**src/rtl/popcnt_pkg.sv**
```systemverilog
// popcnt_pkg: shared state encoding, chunk width and count-width helper for popcnt_seq
package popcnt_pkg;
  typedef enum logic [1:0] {IDLE, RUN, DONE} state_t;
  localparam int CHUNK_W = 6;
  function automatic int cnt_w(input int w);
    return $clog2(w + 1);
  endfunction
endpackage

```
**src/rtl/popcnt6.sv**
```systemverilog
// popcnt6: combinational ones-counter for one 6-bit chunk
module popcnt6 (
  input  logic [5:0] d_i,
  output logic [2:0] cnt_o
);
  // sum the six bits
  always_comb begin
    cnt_o = '0;
    for (int i = 0; i < 6; i++) cnt_o = cnt_o + 3'(d_i[i]);
  end
endmodule

```
**src/rtl/popcnt_seq.sv**
```systemverilog
// popcnt_seq: counts ones in a wide word, one 6-bit chunk per cycle through a shared popcnt6
module popcnt_seq
  import popcnt_pkg::*;
#(
  parameter int CHUNKS = 4,
  localparam int W = CHUNK_W * CHUNKS,
  localparam int CW = cnt_w(W)
) (
  input  logic          clk,
  input  logic          rst_n,
  input  logic          in_valid,
  input  logic [W-1:0]  in_data,
  output logic          in_ready,
  output logic          out_valid,
  output logic [CW-1:0] out_count,
  input  logic          out_ready,
  output logic          busy
);
  localparam int IW = (CHUNKS > 1) ? $clog2(CHUNKS) : 1;
  state_t        state_q;
  logic [W-1:0]  sreg_q, sreg_d;
  logic [CW-1:0] acc_q, acc_d;
  logic [IW-1:0] idx_q, idx_d;
  logic [2:0]    pc;
  popcnt6 u_pc (.d_i(sreg_q[CHUNK_W-1:0]), .cnt_o(pc));
  assign acc_d  = acc_q + CW'(pc);
  assign sreg_d = sreg_q >> CHUNK_W;
  assign idx_d  = idx_q + IW'(1);
  // accept a word, fold in one chunk per RUN cycle, hold the total until taken
  always_ff @(posedge clk or negedge rst_n)
    if (!rst_n) begin
      state_q <= IDLE;
      sreg_q  <= '0;
      acc_q   <= '0;
      idx_q   <= '0;
    end else
      case (state_q)
        IDLE: if (in_valid) begin
          state_q <= RUN;
          sreg_q  <= in_data;
          acc_q   <= '0;
          idx_q   <= '0;
        end
        RUN: begin
          acc_q  <= acc_d;
          sreg_q <= sreg_d;
          idx_q  <= idx_d;
          if (idx_q == IW'(CHUNKS - 1)) state_q <= DONE;
        end
        DONE: if (out_ready) state_q <= IDLE;
        default: state_q <= IDLE;
      endcase
  assign in_ready  = state_q == IDLE;
  assign out_valid = state_q == DONE;
  assign busy      = state_q != IDLE;
  assign out_count = acc_q;
endmodule

```
**config.mk**
```make
export PLATFORM = ihp-sg13g2
export DESIGN_NAME = popcnt_seq
export DESIGN_NICKNAME = d
export VERILOG_FILES = /design/src/rtl/popcnt_pkg.sv /design/src/rtl/popcnt6.sv /design/src/rtl/popcnt_seq.sv
export SDC_FILE = /design/constraint.sdc
export NUM_CORES = 1
export LEC_CHECK = 0
export BUFFER_PORTS_ARGS = -buffer_cell sg13g2_buf_1
export CORE_MARGIN = 24
export CORE_UTILIZATION = 30
export DETAILED_ROUTE_END_ITERATION = 6
export SLEW_MARGIN = 20
export SYNTH_ARGS = -nofsm -noshare
export SYNTH_HDL_FRONTEND = slang
export SYNTH_SLANG_ARGS = --single-unit
```
**constraint.sdc**
```tcl
create_clock -name clk -period 3 [get_ports clk]
set_input_delay 0.9 -clock clk [delete_from_list [all_inputs] [get_ports clk]]
set_output_delay 0.9 -clock clk [all_outputs]
set_load 0.05 [all_outputs]
```
**Word-level counts from Yosys, hierarchy flattened**

Cells that the tools add are included.

- Register bits after elaboration: 33
- Bits of input ports: 28
- Logic and storage cells: 32

- Equal/unequal tests: 6
- Multiplexer cells: 10
- Reductions and logical operators: 5
- $add $sub $neg: 7

Operator list:

| operator | number |
|---|---|
| 24-bit case mux with 2 select lines | 1 |
| 24-bit 2-to-1 mux | 1 |
| 3-bit by 1-bit adder with 3-bit output | 4 |
| 5-bit case mux with 2 select lines | 1 |
| 2-bit 2-to-1 mux | 4 |
| 2-bit case mux with 3 select lines | 1 |
| 5-bit by 3-bit adder with 5-bit output | 1 |
| 5-bit 2-to-1 mux | 1 |
| 2-bit equality test (second input constant) | 2 |
| 2-bit inequality test (second input constant) | 2 |
| 2-bit case mux with 2 select lines | 1 |
| 2-bit nonzero test | 2 |
| 3-bit AND reduction | 1 |
| 1-bit by 1-bit adder with 2-bit output | 1 |
| 2-bit by 1-bit adder with 2-bit output (second input constant) | 1 |
| 2-bit by 1-bit equality test with 1-bit output (second input constant) | 1 |
| 2-bit logical NOT | 1 |
| 2-bit by 1-bit inequality test with 1-bit output (second input constant) | 1 |
| 2-bit AND reduction | 1 |

**Longest topological paths before layout**

Gate-level depths: netlist (run 1).

- Word-level depth: 7
- Mapped depth: 10
- Depth with buffers taken out: 8

**Hierarchy**

A second synthesis (run 1) with hierarchy kept.

- Cell total of the unflattened synthesis: 190
- Area total of the unflattened synthesis: 3467.0 sq um

By module, submodules not included:

| module | instances | cells each | area each (sq um) | seq. area each (sq um) |
|---|---|---|---|---|
| popcnt_seq | 1 | 150 | 3047.9 | 1616.6 |
| popcnt6 | 1 | 40 | 419.1 | 0.0 |

**Least setup slack after synthesis (run 1)**

Ideal clock, no wire load.

- Path kind: reg-to-output
- From: register state_q[0]
- To: output in_ready
- Required time: 2100 ps
- Stages on the path, launching flop included: 4
- Slack: 1276 ps
- Arrival: 824 ps
- Cell sequence: dfrbpq_1 -> buf_1 -> or2_1 -> inv_1

- Longest elaborated chain between the ends: 1

Ends and longest elaborated chain:

| item | RTL line | RTL |
|---|---|---|
| start: declaration | popcnt_seq.sv:20 | `state_t state_q;` |
| start signal: assignment | popcnt_seq.sv:32 | `state_q <= IDLE;` |
| start signal: assignment | popcnt_seq.sv:39 | `state_q <= RUN;` |
| start signal: assignment | popcnt_seq.sv:48 | `if (idx_q == IW'(CHUNKS - 1)) state_q <= DONE;` |
| 2-bit logical NOT | popcnt_seq.sv:53 | `assign in_ready = state_q == IDLE;` |
| end: declaration | popcnt_seq.sv:13 | `output logic in_ready,` |

Every way passes these cells.

**Worst setup path in the final report (run 1)**

- From: register sreg_q[3]
- To: register acc_q[3], in the netlist out_count[3]

- Longest elaborated chain between the ends: 5

Ends and longest elaborated chain:

| item | RTL line | RTL |
|---|---|---|
| start: declaration | popcnt_seq.sv:21 | `logic [W-1:0] sreg_q, sreg_d;` |
| start signal: assignment | popcnt_seq.sv:40 | `sreg_q <= in_data;` |
| start signal: assignment | popcnt_seq.sv:46 | `sreg_q <= sreg_d;` |
| 3-bit by 1-bit adder with 3-bit output (3 in a row) | popcnt6.sv:9 | `for (int i = 0; i < 6; i++) cnt_o = cnt_o + 3'(d_i[i]);` |
| 5-bit by 3-bit adder with 5-bit output | popcnt_seq.sv:26 | `assign acc_d = acc_q + CW'(pc);` |
| 5-bit case mux with 2 select lines | popcnt_seq.sv:37 | `case (state_q)` |
| end signal: assignment | popcnt_seq.sv:34 | `acc_q <= '0;` |
| end signal: assignment | popcnt_seq.sv:41 | `acc_q <= '0;` |
| end signal: assignment | popcnt_seq.sv:45 | `acc_q <= acc_d;` |
| end: declaration | popcnt_seq.sv:22 | `logic [CW-1:0] acc_q, acc_d;` |

Every way passes these cells.
A chain may end at the register's enable or synchronous reset.

==> results of run 1 <==
[cell type report]
type                    instances  area [um^2]
fillers                       790         7550
multi-input cells             186         1796
flip-flops and latches         33         1617
repair buffers                 61        442.7
clock buffers                   9        130.6
inverters                      11        59.88
clock inverters                 7        38.10
[cell families (layout without fill, tap and decap cells)]
group           after synthesis  count (layout)  share of synthesized area
simple gates                100             100                     0.2444
compound gates               76              76                     0.2063
flops                        33              33                     0.4453
buf+inv                      28              88                    0.05998
xor+xnor                      6               6                    0.02399
mux                           4               4                    0.01999
[cell usage after synthesis (all sizes together)]
| cell | instances | area [um^2] |
|---|---|---|
| nand2b | 3 | 27.22 |
| nor2b | 3 | 27.22 |
| or2 | 6 | 54.43 |
| dfrbpq | 33 | 1617 |
| nand2 | 29 | 210.5 |
| or3 | 3 | 38.10 |
| a21o | 3 | 38.10 |
| nand3 | 7 | 63.50 |
| nor3 | 5 | 45.36 |
| a22oi | 12 | 130.2 |
| o21ai | 33 | 299.4 |
| buf | 17 | 157.9 |
| inv | 11 | 59.88 |
| nor2 | 13 | 94.35 |
| and3 | 4 | 50.80 |
| xor2 | 1 | 14.52 |
| and2 | 18 | 165.1 |
| mux2 | 4 | 72.58 |
| nand3b | 5 | 63.50 |
| a221oi | 5 | 72.58 |
| xnor2 | 5 | 72.58 |
| and4 | 1 | 14.52 |
| nor4 | 2 | 21.77 |
| nand4 | 1 | 10.89 |
| a21oi | 23 | 208.7 |
[state kept, by name, summed over array words and instances (netlist names)]
signal	count
state_q	2
out_count	5
sreg_q	24
idx_q	2
[final timing paths]
check / start / depth (start not counted) / to
setup / recovery: sreg_q[3] / 10 / out_count[3]
hold / removal: sreg_q[14] / 2 / sreg_q[14]
setup reg to reg: sreg_q[3] / 10 / out_count[3]
hold reg to reg: sreg_q[14] / 2 / sreg_q[14]
max in group asynchronous: rst_n / 3 / sreg_q[8]
min in group asynchronous: rst_n / 1 / sreg_q[9]
[through the flow]
stage | hold WS (ns) | area (um^2)
final | 0.2829 | 4084
after global routing | 0.3047 | 4084
after CTS | 0.2870 | 4084
after detailed placement | 0.2750 | 3915
after global placement | 0.2710 | 3915
after floorplan | 0.2616 | 3631
[routing by layer]
metal | up-vias | wire length [um] | GRT usage | share of wire
Metal1 | 1001 | - | - | -
Metal2 | 787 | 3670 | 0.09874 | 0.52
Metal3 | 34 | 3238 | 0.06540 | 0.46
Metal4 | 0 | 104 | 0 | 0.015
Metal5 | - | 0 | 0 | 0
[worst min-delay path, delay by kind of cell (launching register included)]
kind / cells / cell delay [ns]
AOI/OAI and AO/OA: 1 / 0.04
DFF: 1 / 0.18
and+or+nand+nor: 1 / 0.03
[report_power, final]
group | internal [W] | switching [W] | total (W)
Clock | 0.000117 | 0.000110 | 0.000227
Sequential | 0.000868 | 0.0000962 | 0.000964
Combinational | 0.000413 | 0.000632 | 0.00105
[cell usage in the layout (no fill, tap or decap)]
cell,synthesis,layout
a21o_1,3,3
a21oi_1,23,23
a221oi_1,5,5
a22oi_1,12,12
and2_1,17,17
and2_2,1,1
and3_1,3,3
and3_2,1,1
and4_1,1,1
buf_1,12,61
buf_4,2,9
dfrbpq_1,33,33
inv_1,11,18
mux2_1,4,4
nand2_1,29,29
nand2b_1,3,3
nand3_1,7,7
nand3b_1,5,5
nand4_1,1,1
nor2_1,13,13
nor2b_1,3,3
nor3_1,5,5
nor4_1,2,2
o21ai_1,33,33
or2_1,6,6
or3_1,3,3
xnor2_1,5,5
xor2_1,1,1
==> qor.csv, run 1 <==
stage,metric,value,unit
placed_design,place_inst,291,
final_layout,final_cells,307,
floorplan,coreArea,11630,um^2
timing,worst_pin_slew,0.2840,ns
clocking,cts_tree,built,
floorplan,die_w,158.0,um
grt,grt_start_max_net_pins,9,
floorplan,io_pins,36,
worst_hold_path,hp-class,reg -> reg,
logic_synthesis,yosys_warnings,1,
timing,slew_headroom,0.8867,
final_layout,antenna_cells,0,
logic_synthesis,synthCells,247,
placed_design,numPortBuffers,35,
floorplan,die_y,158.0,um
critical_path,cp_max_fo,7,
critical_path,cpMostUsedCell,xnor2_1,
power,ir_worst_vdd,3.981,mV
timing,rsz0062_at_grt,false,
clocking,postCtsHoldBufs,0,
logic_synthesis,syn_nets,275,
timing,min_period,1.869,ns
critical_path,crit_family,compound AO/OA/AOI/OAI gates,
timing,drv_fanout,0,
floorplan,initial_utilization,0.3121,
outcome,status,"finished, final reports clean",
grt,grt_pass1_vias,1801,
routing,post-route-drc-count,0,
critical_path,cp_slowest_cell,a221oi_1,
routing,avgViaCountPerCell,5.935,
power,power_leakage,481.7,nW
power,power_density,547.5,nW/um^2
timing,fin_tns_setup,0,ns
clocking,root_buffer,buf_4,
routing,wl,7.013,mm
floorplan,die-area,24970,um^2
critical_path,start_kind,register,
critical_path,path_class,reg -> reg,
clocking,clock_latency,0.22,ns
floorplan,rows,28,
grt,antenna_found_initial,0,
clocking,cts_buffers,9,
final_layout,postLayoutCoreUtil,0.3511,
timing,finalSetupViolCount,0,
grt,grt-ovfl-total,0,
clocking,ctsLongestPathBuffers,2,
routing,first_iter_violations,122,
critical_path,path_buf_inv,2,
critical_path,cp_data_required_time,3.10,ns
routing,vias,1822,
logic_synthesis,synth-seq-cells,33,
timing,worst_slack,1.131,ns
logic_synthesis,avgSynthCellArea,14.70,um^2
final_layout,area_growth,12.49,%
flow_run,maxCapViolCount,0,
timing,finalMaxSlewViolations,0,
clocking,path_clk_slew,0.04,ns
critical_path,path_cells,buf_1 > buf_1 > xnor2_1 > xnor2_1 > xnor2_1 > a22oi_1 > and2_2 > a221oi_1 > o21ai_1 > a22oi_1,
routing,final_antenna_net_count,0,
placed_design,hpwl,5.654,mm
floorplan,tap_cells,0,
power,total_power,0.002236,W
timing,fin_skew,0.002498,ns
critical_path,crit_path_max_incr_delay,0.27,ns
timing,period_share,0.6231,
logic_synthesis,synth_area,3631,um^2
timing,clock.fmax,534.9,MHz
routing,avgRoutedWirePerCell,22.84,um
timing,hold_viol_final,0,
logic_synthesis,yosysUniqueCellTypes,30,
placed_design,gp_congestion,0.5008,
final_layout,drive_gt1_frac,0.03583,
clocking,cts_resized,0,
critical_path,critPathArrivalTime,1.97,ns
placed_design,dp_slack,1.093,ns
logic_synthesis,ys_seq_area_frac,0.4453,
grt,grt_first_pass_wirelength,11.15,mm
critical_path,endpoint_kind,register,
grt,grt_use_total,0.04011,
routing,dr.pass1.iters,5,
final_layout,final_net_count,330,
critical_path,r2r_slack,1.13,ns
clocking,htree_levels,3,
clocking,postCtsSetupRepairBufs,0,
clocking,clock_sinks,33,
No activity file was read; power rests on OpenSTA's default activity.
==> run 2, diff against run 1 <==
- clock period: 3 -> 1.8 ns (I/O delays scaled with it)
==> run 2 against run 1 <==
Against the previous run: die area is the same; global-route usage grew 0.15 points; power grew 68%; critical path depth shrank 2; register-to-register slack lost 0.96 ns; cell area grew 1.6%; combinational power grew 68%; sequential share of layout area shrank 0.61 points; critical endpoint unchanged.
==> qor.csv, run 2 (synthesis results as in run 1) <==
stage,metric,value,unit,change
outcome,status,"finished, final reports clean",,unchanged
critical_path,cp_data_required_time,1.90,ns,was 3.10 ns
worst_hold_path,hp-class,reg -> reg,,unchanged
clocking,postCtsHoldBufs,0,,unchanged
timing,min_period,1.625,ns,was 1.869 ns
routing,post-route-drc-count,0,,unchanged
floorplan,die-area,24970,um^2,unchanged
flow_run,maxCapViolCount,0,,unchanged
clocking,root_buffer,buf_4,,unchanged
final_layout,mostFrequentLayoutCell,buf_1,,unchanged
routing,avgViaCountPerCell,5.997,,was 5.935
timing,finalSetupViolCount,0,,unchanged
clocking,ctsLongestPathBuffers,2,,unchanged
timing,hold_viol_final,0,,unchanged
critical_path,path_cells,buf_1 > and2_1 > a221oi_1 > a22oi_1 > and2_2 > a221oi_1 > o21ai_1 > a22oi_1,,was buf_1 > buf_1 > xnor2_1 > xnor2_1 > xnor2_1 > a22oi_1 > and2_2 > a221oi_1 > o21ai_1 > a22oi_1
critical_path,start_kind,register,,unchanged
routing,wl,7.249,mm,was 7.013 mm
final_layout,final_net_count,337,,was 330
power,ir_worst_vdd,5.033,mV,was 3.981 mV
critical_path,endpoint_kind,register,,unchanged
placed_design,dp_slack,0.1925,ns,was 1.093 ns
timing,clock.fmax,615.4,MHz,was 534.9 MHz
routing,vias,1883,,was 1822
clocking,htree_levels,3,,unchanged
critical_path,critPathArrivalTime,1.72,ns,was 1.97 ns
timing,fin_skew,0.007013,ns,was 0.002498 ns
clocking,cts_buffers,9,,unchanged
final_layout,n_fill_cell,781,,was 790
clocking,cts_tree,built,,unchanged
power,power_leakage,479.4,nW,was 481.7 nW
grt,grt_pass1_vias,1824,,was 1801
floorplan,io_pins,36,,unchanged
timing,period_share,0.9028,,was 0.6231
critical_path,cp_max_fo,8,,was 7
power,power_density,907.2,nW/um^2,was 547.5 nW/um^2
critical_path,path_class,reg -> reg,,unchanged
critical_path,cp_slowest_cell,a221oi_1,,unchanged
timing,fin_tns_setup,0,ns,unchanged
final_layout,drive_gt1_frac,0.04777,,was 0.03583
routing,final_antenna_net_count,0,,unchanged
placed_design,gp_congestion,0.5061,,was 0.5008
clocking,clock_latency,0.23,ns,was 0.22 ns
timing,finalMaxSlewViolations,0,,unchanged
timing,worst_slack,0.1750,ns,was 1.131 ns
floorplan,die_w,158.0,um,unchanged
grt,grt_start_max_net_pins,9,,unchanged
placed_design,numPortBuffers,35,,unchanged
grt,grt_use_total,0.04157,,was 0.04011
final_layout,antenna_cells,0,,unchanged
final_layout,largest-register,sreg_q,,unchanged
clocking,path_clk_slew,0.04,ns,about the same
floorplan,initial_utilization,0.3121,,unchanged
power,total_power,0.003763,W,was 0.002236 W
floorplan,tap_cells,0,,unchanged
clocking,postCtsSetupRepairBufs,0,,unchanged
floorplan,rows,28,,unchanged
clocking,clock_sinks,33,,unchanged
placed_design,place_inst,298,,was 291
floorplan,coreArea,11630,um^2,unchanged
grt,antenna_found_initial,0,,unchanged
routing,dr.pass1.iters,4,,was 5
clocking,cts_resized,0,,unchanged
grt,grt_first_pass_wirelength,11.30,mm,was 11.15 mm
timing,rsz0062_at_grt,false,,unchanged
routing,avgRoutedWirePerCell,23.09,um,was 22.84 um
critical_path,crit_path_max_incr_delay,0.26,ns,was 0.27 ns
timing,worst_pin_slew,0.2775,ns,was 0.2840 ns
final_layout,area_growth,14.24,%,was 12.49%
placed_design,dpl-instance-area,3979,um^2,was 3915 um^2
placed_design,hpwl,5.844,mm,was 5.654 mm
timing,drv_fanout,0,,unchanged
floorplan,die_y,158.0,um,unchanged
grt,grt-ovfl-total,0,,unchanged
final_layout,final_area,4148,um^2,was 4084 um^2
timing,slew_headroom,0.8893,,was 0.8867
final_layout,largest_register_ffs,24,,unchanged
final_layout,final_cell_mix,"64 x buf_1, 33 x o21ai_1, 33 x dfrbpq_1, 29 x nand2_1, 23 x a21oi_1",,"was 61 x buf_1, 33 x o21ai_1, 33 x dfrbpq_1, 29 x nand2_1, 23 x a21oi_1"
final_layout,final_cells,314,,was 307
routing,first_iter_violations,82,,was 122
## run 2: through the flow
step                  util  hold slack [ns]
finish              0.3565           0.2852
global route        0.3565           0.3034
CTS                 0.3565           0.2872
detailed placement  0.3420           0.2754
global placement    0.3420           0.2715
floorplan                -           0.2616
## run 2: where the power goes
part	internal, W	switching, W	total [W]
logic	0.000723	0.00104	0.00176
clock network	0.000194	0.000185	0.000380
registers	0.00145	0.000176	0.00162
## run 2: final cells by class
class	count	area [um^2]	area share
clock buffer	9	130.6	0.03150
clock inverter	7	38.10	0.009186
inverter	11	59.88	0.01444
multi-input combinational	186	1796	0.4331
sequential	33	1617	0.3898
timing repair buffer	68	506.2	0.1220
## run 2: path summary, 6_finish.rpt
kind                       cells past startpoint           end  slack, ns        from
setup / recovery                               8  out_count[3]       0.18   sreg_q[2]
hold / removal                                 2    sreg_q[15]       0.29  sreg_q[15]
setup reg to reg                               8  out_count[3]       0.18   sreg_q[2]
hold reg to reg                                2    sreg_q[15]       0.29  sreg_q[15]
max in group asynchronous                      2      idx_q[1]       0.87       rst_n
min in group asynchronous                      1     sreg_q[9]       0.64       rst_n
## run 2: routing by layer
layer / track usage / wire length (um) / up-vias
Metal1: - / - / 1023
Metal5: 0 / 0 / -
Metal3: 0.07143 / 3373 / 35
Metal2: 0.09762 / 3731 / 825
Metal4: 0 / 144 / 0
## run 2: worst max-delay path, delay by kind of cell, from the launching register on
kind                   cells  cell delay [ns]
AOI/OAI and AO/OA          5             0.82
buffers and inverters      1             0.16
DFF                        1             0.25
and+or+nand+nor            2             0.26
==> run 3, diff against run 2 <==
- REMOVE_ABC_BUFFERS: default -> 1
==> run 3 against run 2 <==
Against the previous run: final cell count is 0.96% lower; global-route usage is 0.069 points lower; clock-buffer cell count unchanged; critical path depth unchanged; power up 0.17%; sequential share of layout area is 0.14 points higher; clock power grew 2%; via count fell by 2.3%; cell area fell by 0.35%; non-clock buffer count fell by 3; worst setup slack better by 0.016 ns; register-to-register slack improved by 0.02 ns; largest power group unchanged.
==> qor.csv, run 3 (synthesis results as in run 1) <==
stage,metric,value,unit,change
final_layout,final_cell_mix,"62 x buf_1, 33 x o21ai_1, 33 x dfrbpq_1, 29 x nand2_1, 23 x a21oi_1",,"was 64 x buf_1, 33 x o21ai_1, 33 x dfrbpq_1, 29 x nand2_1, 23 x a21oi_1"
routing,metal3_length,3.074,mm,was 3.373 mm
routing,final_antenna_net_count,0,,unchanged
timing,period_share,0.8937,,was 0.9028
routing,wl,6.948,mm,was 7.249 mm
timing,clock.fmax,621.7,MHz,was 615.4 MHz
floorplan,die_y,158.0,um,unchanged
critical_path,timing.rr.end,out_count[4],,was out_count[3]
worst_hold_path,hp-start,sreg_q[10],,was sreg_q[15]
grt,grt_pass1_vias,1895,,was 1824
routing,avgViaCountPerCell,5.913,,was 5.997
floorplan,rows,28,,unchanged
final_layout,largest_register_ffs,24,,unchanged
grt,grt_use_total,0.04088,,was 0.04157
placed_design,numPortBuffers,35,,unchanged
final_layout,largest-register,sreg_q,,unchanged
timing,finalMaxSlewViolations,0,,unchanged
routing,first_iter_violations,106,,was 82
routing,vias,1839,,was 1883
critical_path,crit_path_max_incr_delay,0.26,ns,about the same
floorplan,io_pins,36,,unchanged
clocking,cts_resized,0,,unchanged
clocking,clock_latency,0.23,ns,about the same
critical_path,path_class,reg -> reg,,unchanged
grt,antenna_found_initial,0,,unchanged
routing,avgRoutedWirePerCell,22.34,um,was 23.09 um
grt,grt_first_pass_wirelength,11.32,mm,was 11.30 mm
clocking,postCtsSetupRepairBufs,0,,unchanged
placed_design,place_inst,295,,was 298
critical_path,timing.rr.start,sreg_q[3],,was sreg_q[2]
grt,grt_start_max_net_pins,9,,unchanged
floorplan,die-area,24970,um^2,unchanged
final_layout,final_cells,311,,was 314
floorplan,initial_utilization,0.3121,,unchanged
routing,dr.pass1.iters,4,,unchanged
critical_path,critPathArrivalTime,1.71,ns,was 1.72 ns
worst_hold_path,hp-class,reg -> reg,,unchanged
flow_run,maxCapViolCount,0,,unchanged
critical_path,endpoint_kind,register,,unchanged
floorplan,coreArea,11630,um^2,unchanged
final_layout,ff_latch_area,1617,um^2,unchanged
critical_path,path_cells,and2_1 > and2_1 > a221oi_1 > a22oi_1 > and2_2 > a221oi_1 > nor3_1 > nand3b_1,,was buf_1 > and2_1 > a221oi_1 > a22oi_1 > and2_2 > a221oi_1 > o21ai_1 > a22oi_1
power,power_density,912.0,nW/um^2,was 907.2 nW/um^2
final_layout,final_area,4133,um^2,was 4148 um^2
critical_path,cp_data_required_time,1.90,ns,about the same
final_layout,postLayoutCoreUtil,0.3553,,was 0.3565
power,power_leakage,481.7,nW,was 479.4 nW
timing,rsz0062_at_grt,false,,unchanged
clocking,clock_sinks,33,,unchanged
placed_design,hpwl,5.528,mm,was 5.844 mm
timing,slew_headroom,0.8819,,was 0.8893
critical_path,cp_max_fo,8,,unchanged
routing,route.metal4.wl,113,um,was 144 um
power,ir_worst_vdd,8.428,mV,was 5.033 mV
floorplan,tap_cells,0,,unchanged
clocking,cts_buffers,9,,unchanged
final_layout,n_fill_cell,777,,was 781
critical_path,start_kind,register,,unchanged
floorplan,die_w,158.0,um,unchanged
final_layout,multi_input_area,1796,um^2,unchanged
critical_path,rr_worst_depth,8,,unchanged
final_layout,area_growth,13.84,%,was 14.24%
outcome,status,"finished, final reports clean",,unchanged
timing,finalSetupViolCount,0,,unchanged
timing,hold_viol_final,0,,unchanged
clocking,ctsLongestPathBuffers,2,,unchanged
timing,fin_skew,0.005021,ns,was 0.007013 ns
critical_path,cp_slowest_cell,a221oi_1,,unchanged
clocking,cts_tree,built,,unchanged
grt,grt-ovfl-total,0,,unchanged
clocking,path_clk_slew,0.04,ns,about the same
clocking,root_buffer,buf_4,,unchanged
clocking,postCtsHoldBufs,0,,unchanged
placed_design,gp_congestion,0.4816,,was 0.5061
timing,min_period,1.609,ns,was 1.625 ns
timing,drv_fanout,0,,unchanged
final_layout,final_net_count,334,,was 337
timing,worst_pin_slew,0.2962,ns,was 0.2775 ns
critical_path,cp-startpoint,sreg_q[3],,was sreg_q[2]
critical_path,crit_end,out_count[4],,was out_count[3]
routing,wl_metal2,3.760,mm,was 3.731 mm
final_layout,mostFrequentLayoutCell,buf_1,,unchanged
final_layout,drive_gt1_frac,0.04502,,was 0.04777
critical_path,r2r_slack,0.19,ns,was 0.18 ns
final_layout,antenna_cells,0,,unchanged
clocking,htree_levels,3,,unchanged
placed_design,dpl-instance-area,3964,um^2,was 3979 um^2
routing,post-route-drc-count,0,,unchanged
[run 3: cell types whose count changed in the layout (fill, tap and decap cells not counted)]
cell,delta
buf_8,+1
buf_1,-2
buf_4,-1
buf_2,-1
[run 3: layout make-up]
cell class,instances,area share
Clock buffer,9,0.03161
Clock inverter,7,0.009219
Sequential cell,33,0.3911
Inverter,11,0.01449
Multi-Input combinational cell,186,0.4346
Timing Repair Buffer,65,0.1190
[run 3: metrics by stage]
step                total power (W)  hold slack (ns)  setup WS [ns]  setup TNS, ns
floorplan                  0.002890           0.2616        -0.2760         -4.131
global placement           0.003351           0.2707         0.2304              0
detailed placement         0.003384           0.2800         0.1868              0
CTS                        0.003783           0.2916         0.1848              0
global route               0.004070           0.3081        0.01084              0
finish                     0.003770           0.2897         0.1914              0
[run 3: critical path, delay by kind of cell, from the launching register on]
family / cells / cell delay (ns)
flops: 1 / 0.25
simple gates: 5 / 0.59
compound gates: 3 / 0.64
[run 3: power by group]
part	switching (W)	total, W	internal, W
clock	0.000192	0.000387	0.000195
sequential	0.000161	0.00161	0.00145
combinational	0.00105	0.00178	0.000725
total	0.00140	0.00377	0.00237
[run 3: how the worst min path moves through the flow]
stage                 end  slack [ns]  cells past startpoint
6_report       sreg_q[10]        0.29                      2
5_1_grt        sreg_q[16]        0.31                      2
4_1_cts         sreg_q[7]        0.29                      2
3_5_place_dp    sreg_q[7]        0.28                      2
3_3_place_gp   sreg_q[17]        0.27                      2
2_1_floorplan  sreg_q[10]        0.26                      2
[run 3: per-layer routing]
layer	global-route usage	vias up	part of all wire
Metal2	0.1028	801	0.54
Metal4	0	0	0.016
Metal5	0	-	0
Metal1	-	1013	-
Metal3	0.06497	25	0.44
